The PDK used here is ASAP7 with modified .lib files: the timing, capacitance and power values were changed, while the .lef, .gds and wire RC files are unchanged. All results below are for the modified .lib, and differ from what the original PDK gives.

===== src/rtl/button_event_ctrl.sv =====
// button_event_ctrl: turns debounced levels into PRESS/RELEASE/LONG events, one pending slot per type
// per channel, and round-robin arbitrates them onto a single valid/ready event port.
module button_event_ctrl #(
    parameter int NUM_CH     = 4,
    parameter int TICK_DIV   = 1000,
    parameter int LONG_TICKS = 500,
    localparam int CW = (NUM_CH > 1) ? $clog2(NUM_CH) : 1
) (
    input  logic              clock,
    input  logic              i_nrst,
    input  logic [NUM_CH-1:0] i_db,
    input  logic              i_evt_ready,
    input  logic              i_ovr_clr,
    output logic              o_evt_valid,
    output logic [CW-1:0]     o_evt_ch,
    output logic [1:0]        o_evt_code,
    output logic [NUM_CH-1:0] o_overrun
);
    localparam int PW = $clog2(TICK_DIV);
    localparam int HW = $clog2(LONG_TICKS);

    typedef enum logic [1:0] {IDLE, PRESSED, HELD} state_t;

    state_t            r_st   [NUM_CH];
    logic [HW-1:0]     r_hold [NUM_CH];
    logic [PW-1:0]     r_pre;
    logic [NUM_CH-1:0] r_pend_p, r_pend_r, r_pend_l;
    logic [CW-1:0]     r_rr;
    logic              w_tick, w_load, w_found;
    logic [NUM_CH-1:0] w_set_p, w_set_r, w_set_l, w_clr_p, w_clr_r, w_clr_l, w_any, w_sel_oh;
    logic [CW-1:0]     w_sel, w_idx;
    logic [1:0]        w_code;

    assign w_tick = r_pre == PW'(TICK_DIV - 1);

    // Release is checked before the tick, so a release on the LONG tick yields only RELEASE.
    always_comb begin
        for (int c = 0; c < NUM_CH; c++) begin
            w_set_p[c] = r_st[c] == IDLE && i_db[c];
            w_set_r[c] = r_st[c] != IDLE && !i_db[c];
            w_set_l[c] = r_st[c] == PRESSED && i_db[c] && w_tick && r_hold[c] == HW'(LONG_TICKS - 1);
        end
    end

    assign w_any = r_pend_p | r_pend_r | r_pend_l;

    // Walk the search order backwards so the last hit is the first channel after the RR pointer.
    always_comb begin
        w_sel   = '0;
        w_idx   = '0;
        w_found = 1'b0;
        for (int k = NUM_CH; k >= 1; k--) begin
            w_idx = CW'((int'(r_rr) + k) % NUM_CH);
            if (w_any[w_idx]) begin
                w_sel   = w_idx;
                w_found = 1'b1;
            end
        end
    end

    assign w_code   = r_pend_p[w_sel] ? 2'b00 : r_pend_l[w_sel] ? 2'b10 : 2'b01;
    assign w_load   = !o_evt_valid || i_evt_ready;
    assign w_sel_oh = (w_load && w_found) ? NUM_CH'(1) << w_sel : '0;
    assign w_clr_p  = w_code == 2'b00 ? w_sel_oh : '0;
    assign w_clr_r  = w_code == 2'b01 ? w_sel_oh : '0;
    assign w_clr_l  = w_code == 2'b10 ? w_sel_oh : '0;

    always_ff @(posedge clock or negedge i_nrst) begin
        if (!i_nrst) begin
            for (int c = 0; c < NUM_CH; c++) begin
                r_st[c]   <= IDLE;
                r_hold[c] <= '0;
            end
        end else begin
            for (int c = 0; c < NUM_CH; c++) begin
                case (r_st[c])
                    IDLE: if (i_db[c]) begin
                        r_st[c]   <= PRESSED;
                        r_hold[c] <= '0;
                    end
                    PRESSED: if (!i_db[c]) r_st[c] <= IDLE;
                        else if (w_tick) begin
                            if (w_set_l[c]) r_st[c] <= HELD;
                            else r_hold[c] <= r_hold[c] + 1'b1;
                        end
                    HELD: if (!i_db[c]) r_st[c] <= IDLE;
                    default: r_st[c] <= IDLE;
                endcase
            end
        end
    end

    always_ff @(posedge clock or negedge i_nrst) begin
        if (!i_nrst) begin
            r_pre       <= '0;
            r_pend_p    <= '0;
            r_pend_r    <= '0;
            r_pend_l    <= '0;
            r_rr        <= '0;
            o_evt_valid <= 1'b0;
            o_evt_ch    <= '0;
            o_evt_code  <= '0;
            o_overrun   <= '0;
        end else begin
            r_pre     <= w_tick ? '0 : r_pre + 1'b1;
            r_pend_p  <= (r_pend_p & ~w_clr_p) | w_set_p;
            r_pend_r  <= (r_pend_r & ~w_clr_r) | w_set_r;
            r_pend_l  <= (r_pend_l & ~w_clr_l) | w_set_l;
            o_overrun <= (i_ovr_clr ? '0 : o_overrun)
                       | (w_set_p & r_pend_p & ~w_clr_p)
                       | (w_set_r & r_pend_r & ~w_clr_r)
                       | (w_set_l & r_pend_l & ~w_clr_l);
            if (w_load) begin
                o_evt_valid <= w_found;
                if (w_found) begin
                    o_evt_ch   <= w_sel;
                    o_evt_code <= w_code;
                    r_rr       <= w_sel;
                end
            end
        end
    end
endmodule

===== config.mk =====
export PLATFORM = asap7
export DESIGN_NAME = button_event_ctrl
export DESIGN_NICKNAME = d
export VERILOG_FILES = /design/src/rtl/button_event_ctrl.sv
export SDC_FILE = /design/constraint.sdc
export NUM_CORES = 1
export LEC_CHECK = 0
export ABC_AREA = 0
export BUFFER_PORTS_ARGS = -buffer_cell BUFx3_ASAP7_75t_R
export CORE_ASPECT_RATIO = 2
export CORE_MARGIN = 3
export CORE_UTILIZATION = 40
export CORNER = WC
export CTS_BUF_LIST = BUFx16f_ASAP7_75t_R
export DETAILED_ROUTE_END_ITERATION = 6
export GPL_ROUTABILITY_DRIVEN = 0
export MAX_ROUTING_LAYER = M5
export PLACE_DENSITY = 0.61
export SLEW_MARGIN = 20
export SYNTH_ARGS = -nofsm -noshare
export SYNTH_HDL_FRONTEND = slang
export SYNTH_SLANG_ARGS = --single-unit
export WC_NLDM_LIB_FILES = /design/modified/asap7sc7p5t_AO_RVT_SS_nldm_211120.lib /design/modified/asap7sc7p5t_INVBUF_RVT_SS_nldm_220122.lib /design/modified/asap7sc7p5t_OA_RVT_SS_nldm_211120.lib /design/modified/asap7sc7p5t_SIMPLE_RVT_SS_nldm_211120.lib /design/modified/asap7sc7p5t_SEQ_RVT_SS_nldm_220123.lib

===== constraint.sdc =====
# times in ps, capacitances in fF
create_clock -name clock -period 490 [get_ports clock]
set_input_delay 73.5 -clock clock [delete_from_list [all_inputs] [get_ports clock]]
set_output_delay 73.5 -clock clock [all_outputs]
set_load 3 [all_outputs]

===== asap7_excerpts/config.mk =====
# Excerpt of asap7/config.mk
# The design's config.mk overrides what is set with ?=.
export DONT_USE_CELLS          = *x1p*_ASAP7* *xp*_ASAP7*
export DONT_USE_CELLS          += SDF* ICG*
export IO_PLACER_H             ?= M4
export IO_PLACER_V             ?= M5
export MIN_ROUTING_LAYER       ?= M2
export MIN_CLK_ROUTING_LAYER   ?= M4
export MAX_ROUTING_LAYER       ?= M7

===== asap7_excerpts/tech.lef =====
# Excerpt of asap7/lef/asap7_tech_1x_201209.lef
LAYER M1
  TYPE ROUTING ;
  DIRECTION VERTICAL ;
  PITCH 0.036 ;
  WIDTH 0.018 ;
END M1
LAYER M2
  TYPE ROUTING ;
  DIRECTION HORIZONTAL ;
  WIDTH 0.018 ;
  PITCH 0.045 0.036 ;
END M2
LAYER M3
  TYPE ROUTING ;
  DIRECTION VERTICAL ;
  PITCH 0.036 ;
  WIDTH 0.018 ;
END M3
LAYER M4
  TYPE ROUTING ;
  DIRECTION HORIZONTAL ;
  PITCH 0.048 ;
  WIDTH 0.024 ;
END M4
LAYER M5
  TYPE ROUTING ;
  DIRECTION VERTICAL ;
  PITCH 0.048 ;
  WIDTH 0.024 ;
END M5
LAYER M6
  TYPE ROUTING ;
  DIRECTION HORIZONTAL ;
  PITCH 0.064 ;
  WIDTH 0.032 ;
END M6
LAYER M7
  TYPE ROUTING ;
  DIRECTION VERTICAL ;
  PITCH 0.064 ;
  WIDTH 0.032 ;
  TYPE ROUTING ;
  DIRECTION VERTICAL ;
END M7
# Excerpt of asap7/lef/asap7sc7p5t_28_R_1x_220121a.lef
SITE asap7sc7p5t
  CLASS CORE ;
  SIZE 0.054 BY 0.270 ;
END asap7sc7p5t

===== asap7_excerpts/setRC.tcl =====
# Excerpt of asap7/setRC.tcl
# Resistance in kohm and capacitance in fF, per um of wire. Final timing uses extracted values instead.
set_layer_rc -layer M2 -resistance 4.62311E-02 -capacitance 1.84542E-01
set_layer_rc -layer M3 -resistance 3.63251E-02 -capacitance 1.53955E-01
set_layer_rc -layer M4 -resistance 2.03083E-02 -capacitance 1.89434E-01
set_layer_rc -layer M5 -resistance 1.93005E-02 -capacitance 1.71593E-01
set_layer_rc -layer M6 -resistance 1.18619E-02 -capacitance 1.76146E-01
set_layer_rc -layer M7 -resistance 1.25311E-02 -capacitance 1.47030E-01
set_wire_rc -signal -resistance 3.23151E-02 -capacitance 1.73323E-01
set_wire_rc -clock -resistance 5.13971E-02 -capacitance 1.44549E-01

===== asap7_excerpts/modified/cells.lib =====
/* modified .lib (not the original values) */
/* Excerpt of the modified library that the flow read. It holds, for a selection of cell families,
   the type with the most total area after synthesis of run 1. Some cells of the worst setup path
   after layout of run 1 are included. Some of that path's arcs have their delay table, with only
   the index points near the path's slews and loads. Where several tables fit an arc's edges, the
   slowest sets its delay; tables that set no delay on this path are left out. The other tables are
   samples, cut to their first index points. All files have the units and conditions of the first.
   Everything else is left out. */
/* /design/modified/asap7sc7p5t_AO_RVT_SS_nldm_211120.lib (modified) */
library (asap7sc7p5t_AO_RVT_SS_nldm_211120) {
  delay_model : table_lookup;
  capacitive_load_unit (1,ff);
  leakage_power_unit : "1pW";
  time_unit : "1ps";
  voltage_unit : "1V";
  input_threshold_pct_fall : 50;
  input_threshold_pct_rise : 50;
  nom_voltage : 0.63;
  output_threshold_pct_fall : 50;
  output_threshold_pct_rise : 50;
  slew_lower_threshold_pct_fall : 10;
  slew_lower_threshold_pct_rise : 10;
  slew_upper_threshold_pct_fall : 90;
  slew_upper_threshold_pct_rise : 90;
  lu_table_template (delay_template_7x7_x1) {
    variable_1 : input_net_transition;
    variable_2 : total_output_net_capacitance;
  }
  cell (AO21x1_ASAP7_75t_R) {
    area : 0.08748;
    leakage_power () {
      value : 1755.13;
    }
    pin (Y) {
      direction : output;
      function : "(A1 * A2) + (B)";
      timing () {
        related_pin : "A1";
        timing_sense : positive_unate;
        timing_type : combinational;
        cell_rise (delay_template_7x7_x1) {
          index_1 ("5, 10, 20");
          index_2 ("0.72, 1.44, 2.88");
          values ( \
            "16.6807, 20.2302, 26.7698", \
            "17.5343, 21.0859, 27.6246", \
            "19.1852, 22.7137, 29.2546" \
          );
        }
      }
    }
    pin (A1) {
      direction : input;
      capacitance : 0.540231;
      rise_capacitance : 0.540231;
      fall_capacitance : 0.532413;
    }
    pin (A2) {
      direction : input;
      capacitance : 0.554665;
      rise_capacitance : 0.554415;
      fall_capacitance : 0.554665;
    }
    pin (B) {
      direction : input;
      capacitance : 0.555598;
      rise_capacitance : 0.551608;
      fall_capacitance : 0.555598;
    }
  }
}
/* /design/modified/asap7sc7p5t_INVBUF_RVT_SS_nldm_220122.lib (modified) */
library (asap7sc7p5t_INVBUF_RVT_SS_nldm_211120) {
  lu_table_template (delay_template_7x7_x1) {
    variable_1 : input_net_transition;
    variable_2 : total_output_net_capacitance;
  }
  cell (BUFx2_ASAP7_75t_R) {
    area : 0.0729;
    leakage_power () {
      value : 2904.29;
    }
    pin (Y) {
      direction : output;
      function : "A";
      timing () {
        related_pin : "A";
        timing_sense : positive_unate;
        timing_type : combinational;
        cell_rise (delay_template_7x7_x1) {
          index_1 ("5, 10, 20");
          index_2 ("1.44, 2.88, 5.76");
          values ( \
            "22.9427, 27.9225, 37.0035", \
            "24.7259, 29.7281, 38.7156", \
            "28.1032, 33.0602, 42.1495" \
          );
        }
      }
    }
    pin (A) {
      direction : input;
      capacitance : 0.491305;
      rise_capacitance : 0.491305;
      fall_capacitance : 0.491184;
    }
  }
  cell (INVx1_ASAP7_75t_R) {
    area : 0.04374;
    leakage_power () {
      value : 1336.53;
    }
    pin (Y) {
      direction : output;
      function : "!A";
      timing () {
        related_pin : "A";
        timing_sense : negative_unate;
        timing_type : combinational;
        cell_rise (delay_template_7x7_x1) {
          index_1 ("5, 10");
          index_2 ("0.72, 1.44");
          values ( \
            "11.6252, 17.1093", \
            "13.6954, 19.2174" \
          );
        }
      }
    }
    pin (A) {
      direction : input;
      capacitance : 0.561403;
      rise_capacitance : 0.561403;
      fall_capacitance : 0.560769;
    }
  }
}
/* /design/modified/asap7sc7p5t_OA_RVT_SS_nldm_211120.lib (modified) */
library (asap7sc7p5t_OA_RVT_SS_nldm_211120) {
  lu_table_template (delay_template_7x7_x1) {
    variable_1 : input_net_transition;
    variable_2 : total_output_net_capacitance;
  }
  cell (OA211x2_ASAP7_75t_R) {
    area : 0.11664;
    pin (Y) {
      direction : output;
      function : "(A1 * B * C) + (A2 * B * C)";
      timing () {
        related_pin : "A2";
        timing_sense : positive_unate;
        timing_type : combinational;
        cell_fall (delay_template_7x7_x1) {
          index_1 ("10, 20, 40");
          index_2 ("1.44, 2.88, 5.76, 11.52");
          values ( \
            "40.5053, 45.459, 53.2952, 66.4625", \
            "42.4868, 47.4287, 55.3005, 68.4545", \
            "47.1823, 52.1238, 59.9838, 73.1177" \
          );
        }
      }
    }
    pin (A1) {
      direction : input;
      capacitance : 0.443468;
      rise_capacitance : 0.441053;
      fall_capacitance : 0.443468;
    }
    pin (A2) {
      direction : input;
      capacitance : 0.471775;
      rise_capacitance : 0.471775;
      fall_capacitance : 0.471334;
    }
    pin (B) {
      direction : input;
      capacitance : 0.357643;
      rise_capacitance : 0.357643;
      fall_capacitance : 0.352736;
    }
    pin (C) {
      direction : input;
      capacitance : 0.367653;
      rise_capacitance : 0.367653;
      fall_capacitance : 0.360904;
    }
  }
  cell (OAI21x1_ASAP7_75t_R) {
    area : 0.11664;
    leakage_power () {
      value : 1909.21;
    }
    pin (Y) {
      direction : output;
      function : "(!A1 * !A2) + (!B)";
    }
    pin (A1) {
      direction : input;
      capacitance : 1.00768;
      rise_capacitance : 1.00768;
      fall_capacitance : 0.99811;
    }
    pin (A2) {
      direction : input;
      capacitance : 0.85688;
      rise_capacitance : 0.85688;
      fall_capacitance : 0.855049;
    }
    pin (B) {
      direction : input;
      capacitance : 1.14421;
      rise_capacitance : 1.14331;
      fall_capacitance : 1.14421;
    }
  }
}
/* /design/modified/asap7sc7p5t_SIMPLE_RVT_SS_nldm_211120.lib (modified) */
library (asap7sc7p5t_SIMPLE_RVT_SS_nldm_211120) {
  lu_table_template (delay_template_7x7_x1) {
    variable_1 : input_net_transition;
    variable_2 : total_output_net_capacitance;
  }
  power_lut_template (power_template_7x7_x1) {
    variable_1 : input_transition_time;
    variable_2 : total_output_net_capacitance;
  }
  cell (AND3x1_ASAP7_75t_R) {
    area : 0.08748;
    leakage_power () {
      value : 2201.39;
    }
    pin (Y) {
      direction : output;
      function : "(A * B * C)";
      internal_power () {
        related_pin : "C";
        rise_power (power_template_7x7_x1) {
          index_1 ("5, 10");
          index_2 ("0.72, 1.44, 2.88");
          values ( \
            "0.0872327, 0.0904743, 0.0938074", \
            "0.0851509, 0.0883205, 0.0916502" \
          );
        }
      }
    }
    pin (A) {
      direction : input;
      capacitance : 0.444421;
      rise_capacitance : 0.443107;
      fall_capacitance : 0.444421;
    }
    pin (B) {
      direction : input;
      capacitance : 0.414018;
      rise_capacitance : 0.414018;
      fall_capacitance : 0.406607;
    }
    pin (C) {
      direction : input;
      capacitance : 0.413378;
      rise_capacitance : 0.413378;
      fall_capacitance : 0.404535;
    }
  }
  cell (AND3x2_ASAP7_75t_R) {
    area : 0.10206;
    pin (Y) {
      direction : output;
      function : "(A * B * C)";
      timing () {
        related_pin : "C";
        timing_sense : positive_unate;
        timing_type : combinational;
        cell_fall (delay_template_7x7_x1) {
          index_1 ("10, 20, 40");
          index_2 ("1.44, 2.88, 5.76");
          values ( \
            "25.1398, 29.1754, 36.1348", \
            "28.5053, 32.5407, 39.5036", \
            "34.8005, 38.8281, 45.7928" \
          );
        }
      }
    }
    pin (A) {
      direction : input;
      capacitance : 0.443935;
      rise_capacitance : 0.443796;
      fall_capacitance : 0.443935;
    }
    pin (B) {
      direction : input;
      capacitance : 0.41268;
      rise_capacitance : 0.41268;
      fall_capacitance : 0.40497;
    }
    pin (C) {
      direction : input;
      capacitance : 0.4392;
      rise_capacitance : 0.4392;
      fall_capacitance : 0.430624;
    }
  }
  cell (NAND2x1_ASAP7_75t_R) {
    area : 0.08748;
    leakage_power () {
      value : 1019.9;
    }
    pin (Y) {
      direction : output;
      function : "(!A) + (!B)";
      timing () {
        related_pin : "A";
        timing_sense : negative_unate;
        timing_type : combinational;
        cell_rise (delay_template_7x7_x1) {
          index_1 ("5, 10, 20");
          index_2 ("0.72, 1.44");
          values ( \
            "11.4731, 15.1111", \
            "12.7333, 16.4025", \
            "15.4449, 19.0918" \
          );
        }
      }
      internal_power () {
        related_pin : "B";
        rise_power (power_template_7x7_x1) {
          index_1 ("5, 10, 20");
          index_2 ("0.72, 1.44");
          values ( \
            "0.131609, 0.135725", \
            "0.126204, 0.131358", \
            "0.122006, 0.124787" \
          );
        }
      }
    }
    pin (A) {
      direction : input;
      capacitance : 0.776915;
      rise_capacitance : 0.776915;
      fall_capacitance : 0.749633;
    }
    pin (B) {
      direction : input;
      capacitance : 0.776533;
      rise_capacitance : 0.776456;
      fall_capacitance : 0.776533;
    }
  }
  cell (NOR2x1_ASAP7_75t_R) {
    area : 0.08748;
    leakage_power () {
      value : 2109.95;
    }
    pin (Y) {
      direction : output;
      function : "(!A * !B)";
      timing () {
        related_pin : "A";
        timing_sense : negative_unate;
        timing_type : combinational;
        cell_rise (delay_template_7x7_x1) {
          index_1 ("5, 10");
          index_2 ("0.72, 1.44");
          values ( \
            "9.62184, 12.8304", \
            "10.748, 13.9804" \
          );
        }
      }
    }
    pin (A) {
      direction : input;
      capacitance : 0.752164;
      rise_capacitance : 0.730474;
      fall_capacitance : 0.752164;
    }
    pin (B) {
      direction : input;
      capacitance : 0.764523;
      rise_capacitance : 0.764523;
      fall_capacitance : 0.763145;
    }
  }
  cell (OR3x1_ASAP7_75t_R) {
    area : 0.08748;
    leakage_power () {
      value : 1622.35;
    }
    pin (Y) {
      direction : output;
      function : "(A) + (B) + (C)";
    }
    pin (A) {
      direction : input;
      capacitance : 0.477786;
      rise_capacitance : 0.477786;
      fall_capacitance : 0.477142;
    }
    pin (B) {
      direction : input;
      capacitance : 0.444486;
      rise_capacitance : 0.438749;
      fall_capacitance : 0.444486;
    }
    pin (C) {
      direction : input;
      capacitance : 0.444939;
      rise_capacitance : 0.437166;
      fall_capacitance : 0.444939;
    }
  }
  cell (OR4x1_ASAP7_75t_R) {
    area : 0.10206;
    pin (Y) {
      direction : output;
      function : "(A) + (B) + (C) + (D)";
      timing () {
        related_pin : "C";
        timing_sense : positive_unate;
        timing_type : combinational;
        cell_fall (delay_template_7x7_x1) {
          index_1 ("20, 40");
          index_2 ("0.72, 1.44, 2.88");
          values ( \
            "65.7447, 72.8085, 84.1188", \
            "69.6167, 76.675, 87.9987" \
          );
        }
      }
    }
    pin (A) {
      direction : input;
      capacitance : 0.48197;
      rise_capacitance : 0.48197;
      fall_capacitance : 0.479518;
    }
    pin (B) {
      direction : input;
      capacitance : 0.443596;
      rise_capacitance : 0.438028;
      fall_capacitance : 0.443596;
    }
    pin (C) {
      direction : input;
      capacitance : 0.440092;
      rise_capacitance : 0.433214;
      fall_capacitance : 0.440092;
    }
    pin (D) {
      direction : input;
      capacitance : 0.456703;
      rise_capacitance : 0.448303;
      fall_capacitance : 0.456703;
    }
  }
  cell (TIEHIx1_ASAP7_75t_R) {
    area : 0.04374;
    leakage_power () {
      value : 1.11723;
    }
    pin (H) {
      direction : output;
      function : "1";
    }
  }
  cell (XNOR2x1_ASAP7_75t_R) {
    area : 0.17496;
    pin (Y) {
      direction : output;
      function : "(A * B) + (!A * !B)";
      timing () {
        related_pin : "B";
        timing_sense : negative_unate;
        timing_type : combinational;
        when : "!A";
        cell_rise (delay_template_7x7_x1) {
          index_1 ("10, 20");
          index_2 ("0.72, 1.44");
          values ( \
            "14.2977, 18.5019", \
            "16.5662, 20.7706" \
          );
        }
      }
    }
    pin (A) {
      direction : input;
      capacitance : 1.40703;
      rise_capacitance : 1.39496;
      fall_capacitance : 1.40703;
    }
    pin (B) {
      direction : input;
      capacitance : 1.41594;
      rise_capacitance : 1.41012;
      fall_capacitance : 1.41594;
    }
  }
  cell (XNOR2x2_ASAP7_75t_R) {
    area : 0.16038;
    leakage_power () {
      value : 6822.32;
    }
    pin (Y) {
      direction : output;
      function : "(A * B) + (!A * !B)";
    }
    pin (A) {
      direction : input;
      capacitance : 0.911213;
      rise_capacitance : 0.910391;
      fall_capacitance : 0.911213;
    }
    pin (B) {
      direction : input;
      capacitance : 0.867379;
      rise_capacitance : 0.867379;
      fall_capacitance : 0.781384;
    }
  }
}
/* /design/modified/asap7sc7p5t_SEQ_RVT_SS_nldm_220123.lib (modified) */
library (asap7sc7p5t_SEQ_RVT_SS_nldm_220123) {
  lu_table_template (delay_template_7x7) {
    variable_1 : input_net_transition;
    variable_2 : total_output_net_capacitance;
  }
  power_lut_template (passive_power_template_7x1) {
    variable_1 : input_transition_time;
  }
  cell (DFFASRHQNx1_ASAP7_75t_R) {
    area : 0.37908;
    leakage_power () {
      value : 7007.68;
    }
    pin (QN) {
      direction : output;
      function : "IQN";
      timing () {
        related_pin : "CLK";
        timing_sense : non_unate;
        timing_type : rising_edge;
        cell_fall (delay_template_7x7) {
          index_1 ("10, 20, 40");
          index_2 ("1.44, 2.88, 5.76");
          values ( \
            "59.5085, 68.7375, 82.0859", \
            "61.8993, 71.1315, 84.4857", \
            "66.3871, 75.6256, 88.9707" \
          );
        }
      }
    }
    pin (CLK) {
      direction : input;
      capacitance : 0.455681;
      rise_capacitance : 0.455681;
      fall_capacitance : 0.455066;
      internal_power () {
        when : "(!D * !RESETN * !SETN * !QN)";
        rise_power (passive_power_template_7x1) {
          index_1 ("5, 10, 20");
          values ( \
            "0.144342, 0.143273, 0.14158" \
          );
        }
      }
    }
    pin (D) {
      direction : input;
      capacitance : 0.554202;
      rise_capacitance : 0.554202;
      fall_capacitance : 0.547778;
    }
    pin (RESETN) {
      direction : input;
      capacitance : 0.739226;
      rise_capacitance : 0.739226;
      fall_capacitance : 0.736119;
    }
    pin (SETN) {
      direction : input;
      capacitance : 1.07773;
      rise_capacitance : 1.07773;
      fall_capacitance : 1.0772;
    }
    ff (IQN,IQNN) {
      clear : "!SETN";
      clocked_on : "CLK";
      next_state : "!D";
      preset : "!RESETN";
    }
  }
}

Results with the modified .lib:
# Use of the excerpt's cells after synthesis of run 1
# synth_cells_by_type
cell_type	n	area_um2
DFFASRHQNx1	75	28.431
AND3x1	38	3.324
NAND2x1	30	2.624
OAI21x1	19	2.216
OR3x1	20	1.750
INVx1	37	1.618
XNOR2x2	9	1.443
NOR2x1	16	1.400
BUFx2	16	1.166
AO21x1	13	1.137
XNOR2x1	6	1.050
OR4x1	9	0.919
OA211x2	3	0.350
AND3x2	1	0.102
TIEHIx1	1	0.044
other types (28)	131	15.717
all cells	424	63.292

# Cell delays on the worst setup path of the routed design of run 1
# Loads are pin plus wire capacitance. Wire resistance can move a delay away from a plain table lookup.
# layout_launch
path_kind	reg2reg
launch_clock_arrival_ps	62.1
# layout_path_arcs
cell_type	arc	edges	input_wire_delay_ps	in_slew_ps	fanout	output_load_fF	arc_delay_ps
DFFASRHQNx1	CLK -> QN	rise -> fall	0.0	16.0	3	2.82	69.7
OR4x1	C -> Y	fall -> fall	0.2	38.9	1	0.59	68.1
OR5x1	D -> Y	fall -> fall	0.0	23.1	2	1.35	88.8
AND3x2	C -> Y	fall -> fall	0.1	36.9	4	2.63	37.0
OA211x2	A2 -> Y	fall -> fall	0.4	18.8	8	5.40	53.7
AND5x1	D -> Y	fall -> fall	0.7	36.8	1	1.50	43.3
XNOR2x1	B -> Y	fall -> rise	0.1	19.7	1	0.89	17.5
AND2x4	B -> Y	rise -> rise	0.1	26.3	1	0.77	26.6
# layout_path_end
t_arrival_ps	468.4
t_required_ps	528.6
slack_ps	60.2

Results with the modified .lib:
==> results of run 1 <==
## critical path: stages (launching register included)
cell         delay, ps
DFFASRHQNx1         70
OR4x1               68
OR5x1               89
AND3x2              37
OA211x2             54
AND5x1              43
XNOR2x1             17
AND2x4              27
## final cells by class
class	count	area (sq um)	share of cell area
inverters	38	1.68	0.0225
well taps	128	3.73	0.0500
flip-flops and latches	75	28.4	0.381
clock buffers	12	3.85	0.0516
tie cells	75	3.28	0.0439
repair buffers	19	1.72	0.0230
clock inverters	4	0.394	0.00527
multi-input cells	290	31.6	0.423
## where the power goes
part / switching, mW / internal (mW)
clock: 0.0674 / 0.109
sequential: 0.0210 / 0.0825
combinational: 0.0608 / 0.0454
## stage by stage
step / area, sq um / util / power [mW] / instances / setup slack [ps]
after global routing: 74.6 / 0.488 / 0.402 / 641 / 49.9
after global placement: 70.4 / 0.460 / 0.211 / 625 / 67.4
after floorplan: 66.5 / - / 0.192 / 498 / 73.2
after CTS: 74.6 / 0.488 / 0.390 / 641 / 60.3
final: 74.6 / 0.488 / 0.388 / 641 / 60.2
after detailed placement: 70.4 / 0.460 / 0.212 / 625 / 67.4
## logic make-up after synthesis
family,Yosys count,share of synthesized area
flops,75,0.449
other cells,1,0.000691
xor+xnor,23,0.0597
buf+inv,58,0.0514
simple gates,189,0.289
compound gates,78,0.150
## synthesized netlist by cell type
cell          n
AOI22x1       3
AOI21x1       8
OR5x1         9
BUFx2        16
BUFx6f        1
AOI211x1      4
NAND2x1      30
DFFASRHQNx1  75
NOR2x1       16
OR4x2         1
AO21x1       13
AO221x1       2
OA21x2       15
AO31x2        3
AND5x1        1
BUFx3         3
OA211x2       3
OR3x1        20
OR2x2        12
AO22x1        3
XNOR2x1       6
INVx1        37
INVx2         1
NAND3x1       4
AND2x4        1
NOR3x1        3
NOR3x2        1
AND2x2       35
AND3x2        1
XNOR2x2       9
AO32x1        1
AND4x2        1
OA33x2        1
OA222x2       1
OR4x1         9
AND4x1        5
XOR2x2        8
OAI21x1      19
TIEHIx1       1
AO211x2       1
OA22x2        1
AND3x1       38
AND5x2        2
## path summary, 6_finish.rpt
path | to | cells after the start | slack, ps
worst max-delay path | r_hold[17]$_DFFE_PN0P_ | 7 | 60
worst min-delay path | o_evt_valid$_DFFE_PN0P_ | 2 | 27
worst max register to register | r_hold[17]$_DFFE_PN0P_ | 7 | 60
worst min register to register | o_evt_valid$_DFFE_PN0P_ | 1 | 60
max in group asynchronous | r_hold[1]$_DFFE_PN0P_ | 2 | 314
min in group asynchronous | r_hold[33]$_DFFE_PN0P_ | 1 | 49
## flip-flops by register name, summed over array words and instances (netlist names)
signal and count:
o_evt_valid 1, r_pend_r 4, o_evt_code 2, r_pend_l 4, o_overrun 4, r_st 8, r_rr 2, r_pend_p 4
r_hold 36, r_pre 10
## metal layers
metal / wire, microns / vias to the layer above
M7: 0 / -
M1: - / 1540
M5: 25 / 0
M6: 0 / 0
M2: 399 / 2332
M4: 50 / 20
M3: 685 / 110
==> results.tsv, run 1 <==
stage	metric	value	unit
sta	TNS Setup	0	ps
floorplan	core area	153	sq um
synth	syn_area_per_cell	0.149	sq um
detailed_routing	average wire per standard cell	1.81	microns
floorplan	Die ar.	354	sq um
synth	sequential fraction of the synthesis area	0.449	
synth	Syn Inst Count	424	
setup_path	Worst Setup SP	r_hold[15]$_DFFE_PN0P_	
status	status	completed	
sta	Slew Limit Fails	0	
floorplan	chip height	23.8	microns
sta	number of failing hold endpoints at the final stage	0	
pwr	LEAKAGE	1160	nW
synth	#FFs+latches synth	75	
flow_run	MaxCap Viol Count	0	
grt	total gr overflow	0	
setup_path	WP data required	529	ps
place	hpwl dp	881	microns
sta	final hold slack	26.7	ps
grt	GR peak layer	M3	
setup_path	worst r2r src	r_hold[15]$_DFFE_PN0P_	
pwr	maximum VDD drop	2.09	mV
grt	vias in the first global route	3860	
setup_path	CP startpoint kind	register	
worst_hold_path	Hold Crit Start	i_evt_ready	
setup_path	Worst setup EP type	register	
clock_tree	TritonCTS clock tree	done	
detailed_routing	vias per cell	6.24	
detailed_routing	First-pass DRT Iterations	6	
grt	first-pass GRT wire length	1.89	mm
final_layout	ant diodes	0	
final_layout	Syn-to-layout area delta	17.9	%
clock_tree	cts hold-fix bufs	0	
grt	M4 Use GR	0.0109	
setup_path	worst setup path class	register to register	
sta	clk_skew	5.21	ps
final_layout	number of nets in the layout	516	
pwr	Pwr Density	5190	nW/um^2
grt	routing usage on M3	0.0962	
clock_tree	CTS max path bufs	2	
sta	Worst-Margin Slew	151	ps
clock_tree	TritonCTS Buffers	9	
clock_tree	H-Tree Depth	3	
detailed_routing	Via Count	4002	
setup_path	maximum net fanout on the critical path	8	
sta	# setup viols final	0	
detailed_routing	Detailed Route WL	1.16	mm
worst_hold_path	Hold WC Path Type	input port to register	
place	Port Buffers	16	
clock_tree	post-CTS setup buffers	0	
detailed_routing	initial DRC count	64	
synth	Syn Std Cell Area	63.3	sq um
clock_tree	Skew-Pair Late Insertion Delay	62	ps
final_layout	FILL cells	785	
floorplan	total I/O pin count	17	
floorplan	initial core utilization	0.414	
floorplan	Die W	14.9	microns
synth	Yosys warnings	1	
clock_tree	clk root buf	BUFx16f	
final_layout	most frequent cells in the layout	DFFASRHQNx1, TIEHIx1, AND3x1	
grt	GRT M2 Usage	0.0715	
final_layout	share of layout cells above drive strength 1	0.257	
synth	leading area contributor after synthesis	DFFASRHQNx1	
detailed_routing	Antenna Violating Nets Remaining	0	
sta	Slew Limit Headroom	0.528	
clock_tree	CTS clock-pin slew for the worst setup and hold paths	16	ps
sta	period utilization	0.877	
setup_path	WP data arrival	468	ps
sta	RSZ-0062 raised after global routing	no	
synth	Yosys cell types	43	
synth	Synth area leaders	DFFASRHQNx1, AND3x1, AND2x2	
grt	Total GRT Usage	0.0525	
sta	Max Freq	2330	MHz
clock_tree	total clock sinks	75	
detailed_routing	# DRC	0	
synth	Synth top area share	0.449	
sta	Tmin final	430	ps
clock_tree	Resized cells post-CTS	0	
grt	largest net degree at the start of global routing	45	
floorplan	cell row count	64	
Power figures use the tool's default switching activity.
==> run 2, diff against run 1 <==
Settings changed: PLACE_DENSITY 0.61 to 0.66.
Results with the modified .lib:
==> run 2 against run 1 <==
  * First-iteration DRC count grew 91%
  * Clock-buffer cell count down 2
  * Die area did not move
  * Register-to-register slack about the same
  * Clock skew down 0.56 ps
==> results.tsv, run 2 (synthesized netlist as in run 1, its figures left out) <==
stage	metric	value	unit
detailed_routing	M3 routed WL	701	microns
place	DP Area	70.6	sq um
floorplan	total I/O pin count	17	
floorplan	cell row count	64	
final_layout	design area	74.3	sq um
sta	TNS Setup	0	ps
clock_tree	post-CTS setup buffers	0	
sta	RSZ-0062 raised after global routing	no	
floorplan	chip height	23.8	microns
detailed_routing	Antenna Violating Nets Remaining	0	
setup_path	worst r2r path cells	7	
final_layout	FILL cells	817	
clock_tree	TritonCTS clock tree	done	
pwr	maximum VDD drop	2.07	mV
setup_path	CP startpoint kind	register	
setup_path	WP data arrival	469	ps
detailed_routing	M4 wire len	50	microns
final_layout	ant diodes	0	
sta	# setup viols final	0	
worst_hold_path	Hold Path Depth	2	
detailed_routing	vias per cell	6.41	
clock_tree	total clock sinks	75	
detailed_routing	Detailed Route WL	1.18	mm
flow_run	MaxCap Viol Count	0	
status	status	completed	
pwr	internal power	0.220	mW
pwr	Pwr Density	4950	nW/um^2
detailed_routing	initial DRC count	122	
worst_hold_path	Hold WC Path Type	input port to register	
pwr	clock power share	0.427	
floorplan	core area	153	sq um
grt	total gr overflow	0	
clock_tree	Resized cells post-CTS	0	
clock_tree	H-Tree Depth	3	
final_layout	most frequent cells in the layout	DFFASRHQNx1, TIEHIx1, AND3x1	
setup_path	worst setup path class	register to register	
sta	Slew Limit Headroom	0.307	
final_layout	Syn-to-layout area delta	17.3	%
setup_path	Worst setup EP type	register	
detailed_routing	Via Count	4123	
sta	number of failing hold endpoints at the final stage	0	
setup_path	sequence of cells on the critical path	OR4x1, OR5x1, AND3x2, OA211x2, AND5x1, XNOR2x1, AND2x4	
floorplan	Die ar.	354	sq um
sta	clk_skew	4.65	ps
grt	largest net degree at the start of global routing	47	
sta	Tmin final	430	ps
final_layout	share of layout cells above drive strength 1	0.260	
clock_tree	Skew-Pair Late Insertion Delay	61	ps
final_layout	max FFs per register	36	
clock_tree	CTS clock-pin slew for the worst setup and hold paths	15	ps
final_layout	largest registers	r_hold x36, r_pre x10, r_st x8	
clock_tree	TritonCTS Buffers	9	
pwr	Switching Fraction	0.397	
detailed_routing	Max Used Layer	M5	
pwr	Flop pwr share	0.283	
sta	Worst-Margin Slew	222	ps
place	hpwl dp	897	microns
sta	Max Freq	2320	MHz
sta	period utilization	0.878	
grt	vias in the first global route	3963	
final_layout	Largest Register	r_hold	
setup_path	WP data required	529	ps
setup_path	CP max-delay cell	OR5x1	
detailed_routing	average wire per standard cell	1.83	microns
pwr	NetSw	0.146	mW
clock_tree	clk root buf	BUFx16f	
sta	Slew Limit Fails	0	
grt	first-pass GRT wire length	1.92	mm
floorplan	Die W	14.9	microns
clock_tree	cts hold-fix bufs	0	
final_layout	number of nets in the layout	518	
clock_tree	CTS max path bufs	2	
detailed_routing	First-pass DRT Iterations	2	
pwr	Comb pwr share	0.290	
grt	Total GRT Usage	0.0530	
detailed_routing	wl on M2	387	microns
setup_path	maximum net fanout on the critical path	8	
setup_path	Worst path max stage delay	89	ps
floorplan	initial core utilization	0.414	
place	Port Buffers	16	
detailed_routing	# DRC	0	
pwr	LEAKAGE	1150	nW
run 2: path summary, 6_finish.rpt:
check / start / to / slack (ps)
min in group asynchronous: i_nrst / r_hold[33]$_DFFE_PN0P_ / 64
max: r_hold[14]$_DFFE_PN0P_ / r_hold[17]$_DFFE_PN0P_ / 60
min: i_evt_ready / o_evt_valid$_DFFE_PN0P_ / 29
min reg2reg: r_pend_p[2]$_DFF_PN0_ / r_pend_p[2]$_DFF_PN0_ / 60
max reg2reg: r_hold[14]$_DFFE_PN0P_ / r_hold[17]$_DFFE_PN0P_ / 60
max in group asynchronous: i_nrst / r_pend_p[1]$_DFF_PN0_ / 301
run 2: routing by layer:
layer,GRT usage,vias to the layer above
M1,-,1543
M2,0.0718,2409
M3,0.0991,144
M4,0.00940,27
M5,0.0138,0
M6,-,0
M7,-,-
run 2: through the flow:
step | hold WS (ps) | utilization | setup slack [ps] | cells | total power, mW
floorplan | 55.1 | - | 73.2 | 498 | 0.192
global placement | 58.2 | 0.461 | 69.3 | 627 | 0.210
detailed placement | 60.0 | 0.461 | 63.7 | 627 | 0.212
CTS | 27.4 | 0.485 | 60.9 | 643 | 0.370
global route | 28.3 | 0.485 | 46.9 | 643 | 0.382
finish | 29.1 | 0.485 | 59.6 | 643 | 0.368
run 2: cell type report:
cell class | instances | area [sq um] | share of cell area
inverter | 38 | 1.68 | 0.0226
clock buffer | 10 | 3.21 | 0.0432
tie | 75 | 3.28 | 0.0442
clock inverter | 6 | 0.467 | 0.00628
sequential | 75 | 28.4 | 0.383
tap | 128 | 3.73 | 0.0503
timing repair buffer | 21 | 1.90 | 0.0255
multi-input combinational | 290 | 31.6 | 0.425
run 2: worst max-delay path: cells and delay by family, from the launching register on:
kind | cells | cell delay (ps)
simple gates | 5 | 263
flops | 1 | 72
xor+xnor | 1 | 17
compound gates | 1 | 53
run 2: power by group through the flow:
stage	Clock, mW	Combinational [mW]	Sequential [mW]
floorplan	0	0.0946	0.0971
global placement	0	0.106	0.104
detailed placement	0	0.107	0.105
CTS	0.158	0.107	0.104
global route	0.163	0.113	0.106
finish	0.157	0.107	0.104
==> run 3, diff against run 2 <==
Settings changed: BUFFER_PORTS_ARGS -buffer_cell BUFx3_ASAP7_75t_R to -buffer_cell BUFx2_ASAP7_75t_R, SLEW_MARGIN 20 to 30.
Results with the modified .lib:
==> run 3 against run 2 <==
  * Via count down 3.3%
  * Register-to-register slack better by 2 ps
  * Clock-buffer cell count unchanged
  * Fmax up 0.55%
  * Hold slack better by 1.7 ps
  * Design area down 0.53%
  * Global-route usage about the same
  * First-iteration DRC count down 39%
  * Sequential power about the same
  * Combinational power about the same
  * Total power down 2.0%
  * Largest power group unchanged
==> results.tsv, run 3 (synthesized netlist as in run 1, its figures left out) <==
stage	metric	value	unit
worst_hold_path	Hold WC Path Type	input port to register	
setup_path	WP data required	527	ps
setup_path	WP data arrival	465	ps
clock_tree	post-CTS setup buffers	0	
final_layout	Syn-to-layout area delta	16.7	%
sta	Slew Limit Fails	0	
sta	period utilization	0.874	
sta	RSZ-0062 raised after global routing	no	
floorplan	Die W	14.9	microns
final_layout	share of layout cells above drive strength 1	0.257	
sta	clk_skew	5.68	ps
clock_tree	cts hold-fix bufs	0	
setup_path	maximum net fanout on the critical path	8	
flow_run	MaxCap Viol Count	0	
place	DP Area	70.3	sq um
sta	TNS Setup	0	ps
final_layout	design area	73.9	sq um
final_layout	number of nets in the layout	517	
sta	Tmin final	428	ps
pwr	LEAKAGE	1130	nW
place	Port Buffers	16	
detailed_routing	vias per cell	6.21	
clock_tree	CTS clock-pin slew for the worst setup and hold paths	16	ps
final_layout	most frequent cells in the layout	DFFASRHQNx1, TIEHIx1, INVx1, AND3x1, AND2x2	
clock_tree	CTS max path bufs	2	
detailed_routing	average wire per standard cell	1.79	microns
final_layout	Largest Register	r_hold	
place	hpwl dp	890	microns
sta	Worst-Margin Slew	196	ps
clock_tree	Skew-Pair Late Insertion Delay	63	ps
floorplan	core area	153	sq um
grt	Total GRT Usage	0.0533	
floorplan	cell row count	64	
setup_path	Worst path max stage delay	65	ps
floorplan	Die ar.	354	sq um
detailed_routing	Antenna Violating Nets Remaining	0	
place	dpl cells	626	
clock_tree	clk root buf	BUFx16f	
setup_path	CP delay by family, top	simple AND/OR/NAND/NOR gates	
setup_path	CP max-delay cell	DFFASRHQNx1	
sta	Slew Limit Headroom	0.389	
detailed_routing	Detailed Route WL	1.15	mm
grt	total gr overflow	0	
clock_tree	TritonCTS Buffers	9	
grt	vias in the first global route	3859	
setup_path	Worst setup EP type	register	
final_layout	max FFs per register	36	
pwr	maximum VDD drop	2.10	mV
setup_path	worst setup path class	register to register	
clock_tree	total clock sinks	75	
detailed_routing	Via Count	3986	
clock_tree	TritonCTS clock tree	done	
final_layout	largest registers	r_hold x36, r_pre x10, r_st x8	
floorplan	chip height	23.8	microns
pwr	Pwr Density	4880	nW/um^2
setup_path	sequence of cells on the critical path	AND3x1, AND3x1, OR3x1, INVx1, AND4x1, OR3x1, NAND3x1	
final_layout	Final Util	0.483	
final_layout	ant diodes	0	
floorplan	total I/O pin count	17	
detailed_routing	First-pass DRT Iterations	3	
detailed_routing	initial DRC count	74	
clock_tree	H-Tree Depth	3	
clock_tree	Resized cells post-CTS	0	
final_layout	FILL cells	796	
sta	Max Freq	2340	MHz
floorplan	initial core utilization	0.414	
status	status	completed	
final_layout	Final Non-Filler Cells	642	
setup_path	CP startpoint kind	register	
grt	first-pass GRT wire length	1.89	mm
setup_path	Buf/Inv on CP	1	
sta	number of failing hold endpoints at the final stage	0	
detailed_routing	# DRC	0	
sta	# setup viols final	0	
grt	largest net degree at the start of global routing	44	
## run 3: cell count changes in the layout (fill, tap and decap cells not counted)
| cell | previous run | this run |
|---|---|---|
| BUFx3 | 20 | 4 |
| BUFx2 | 0 | 15 |
| INVx2 | 1 | 3 |
| INVx3 | 5 | 3 |
| INVx1 | 37 | 38 |
| INVx5 | 1 | 0 |
## run 3: where the power goes
part           internal [mW]  total (mW)  leakage (nW)  switching, mW
registers             0.0825       0.104           278         0.0207
logic                 0.0438       0.105           733         0.0600
clock network         0.0909       0.152           118         0.0612
## run 3: path summary, 6_finish.rpt
kind                                        from                       to  slack [ps]  depth (start not counted)
min                                  i_evt_ready  o_evt_valid$_DFFE_PN0P_          31                          2
min in group asynchronous                 i_nrst   r_hold[32]$_DFFE_PN0P_          63                          1
max in group asynchronous                 i_nrst    r_pend_l[3]$_DFF_PN0_         304                          2
max reg2reg                r_pend_l[2]$_DFF_PN0_   o_overrun[0]$_DFF_PN0_          62                          7
min reg2reg                r_pend_l[2]$_DFF_PN0_    r_pend_l[2]$_DFF_PN0_          59                          1
max                        r_pend_l[2]$_DFF_PN0_   o_overrun[0]$_DFF_PN0_          62                          7
## run 3: worst reg2reg max path, delay by kind of cell (launching register included)
kind / cells / stage delay (ps)
simple gates: 6 / 275
flops: 1 / 65
buf+inv: 1 / 62
## run 3: cell type report
type	instances	area (sq um)	share of cell area
Sequential cell	75	28.4	0.385
Clock buffer	10	3.21	0.0434
Multi-Input combinational cell	290	31.6	0.427
Inverter	38	1.68	0.0227
Tie cell	75	3.28	0.0444
Timing Repair Buffer	20	1.59	0.0215
Tap cell	128	3.73	0.0505
Clock inverter	6	0.379	0.00513
## run 3: per-layer routing
metal	up-vias	routed length [microns]	global-route usage
M7	-	0	-
M3	127	689	0.0984
M5	0	42	0.0162
M4	28	57	0.0109
M1	1542	-	-
M2	2289	363	0.0706
M6	0	0	-
## run 3: per-stage QoR
step	hold WS, ps	power, mW	setup WS [ps]
CTS	26.9	0.364	65.1
global placement	58.2	0.209	69.3
detailed placement	60.1	0.209	67.8
global route	28.4	0.377	52.4
finish	30.7	0.360	62.0
floorplan	55.1	0.192	73.2
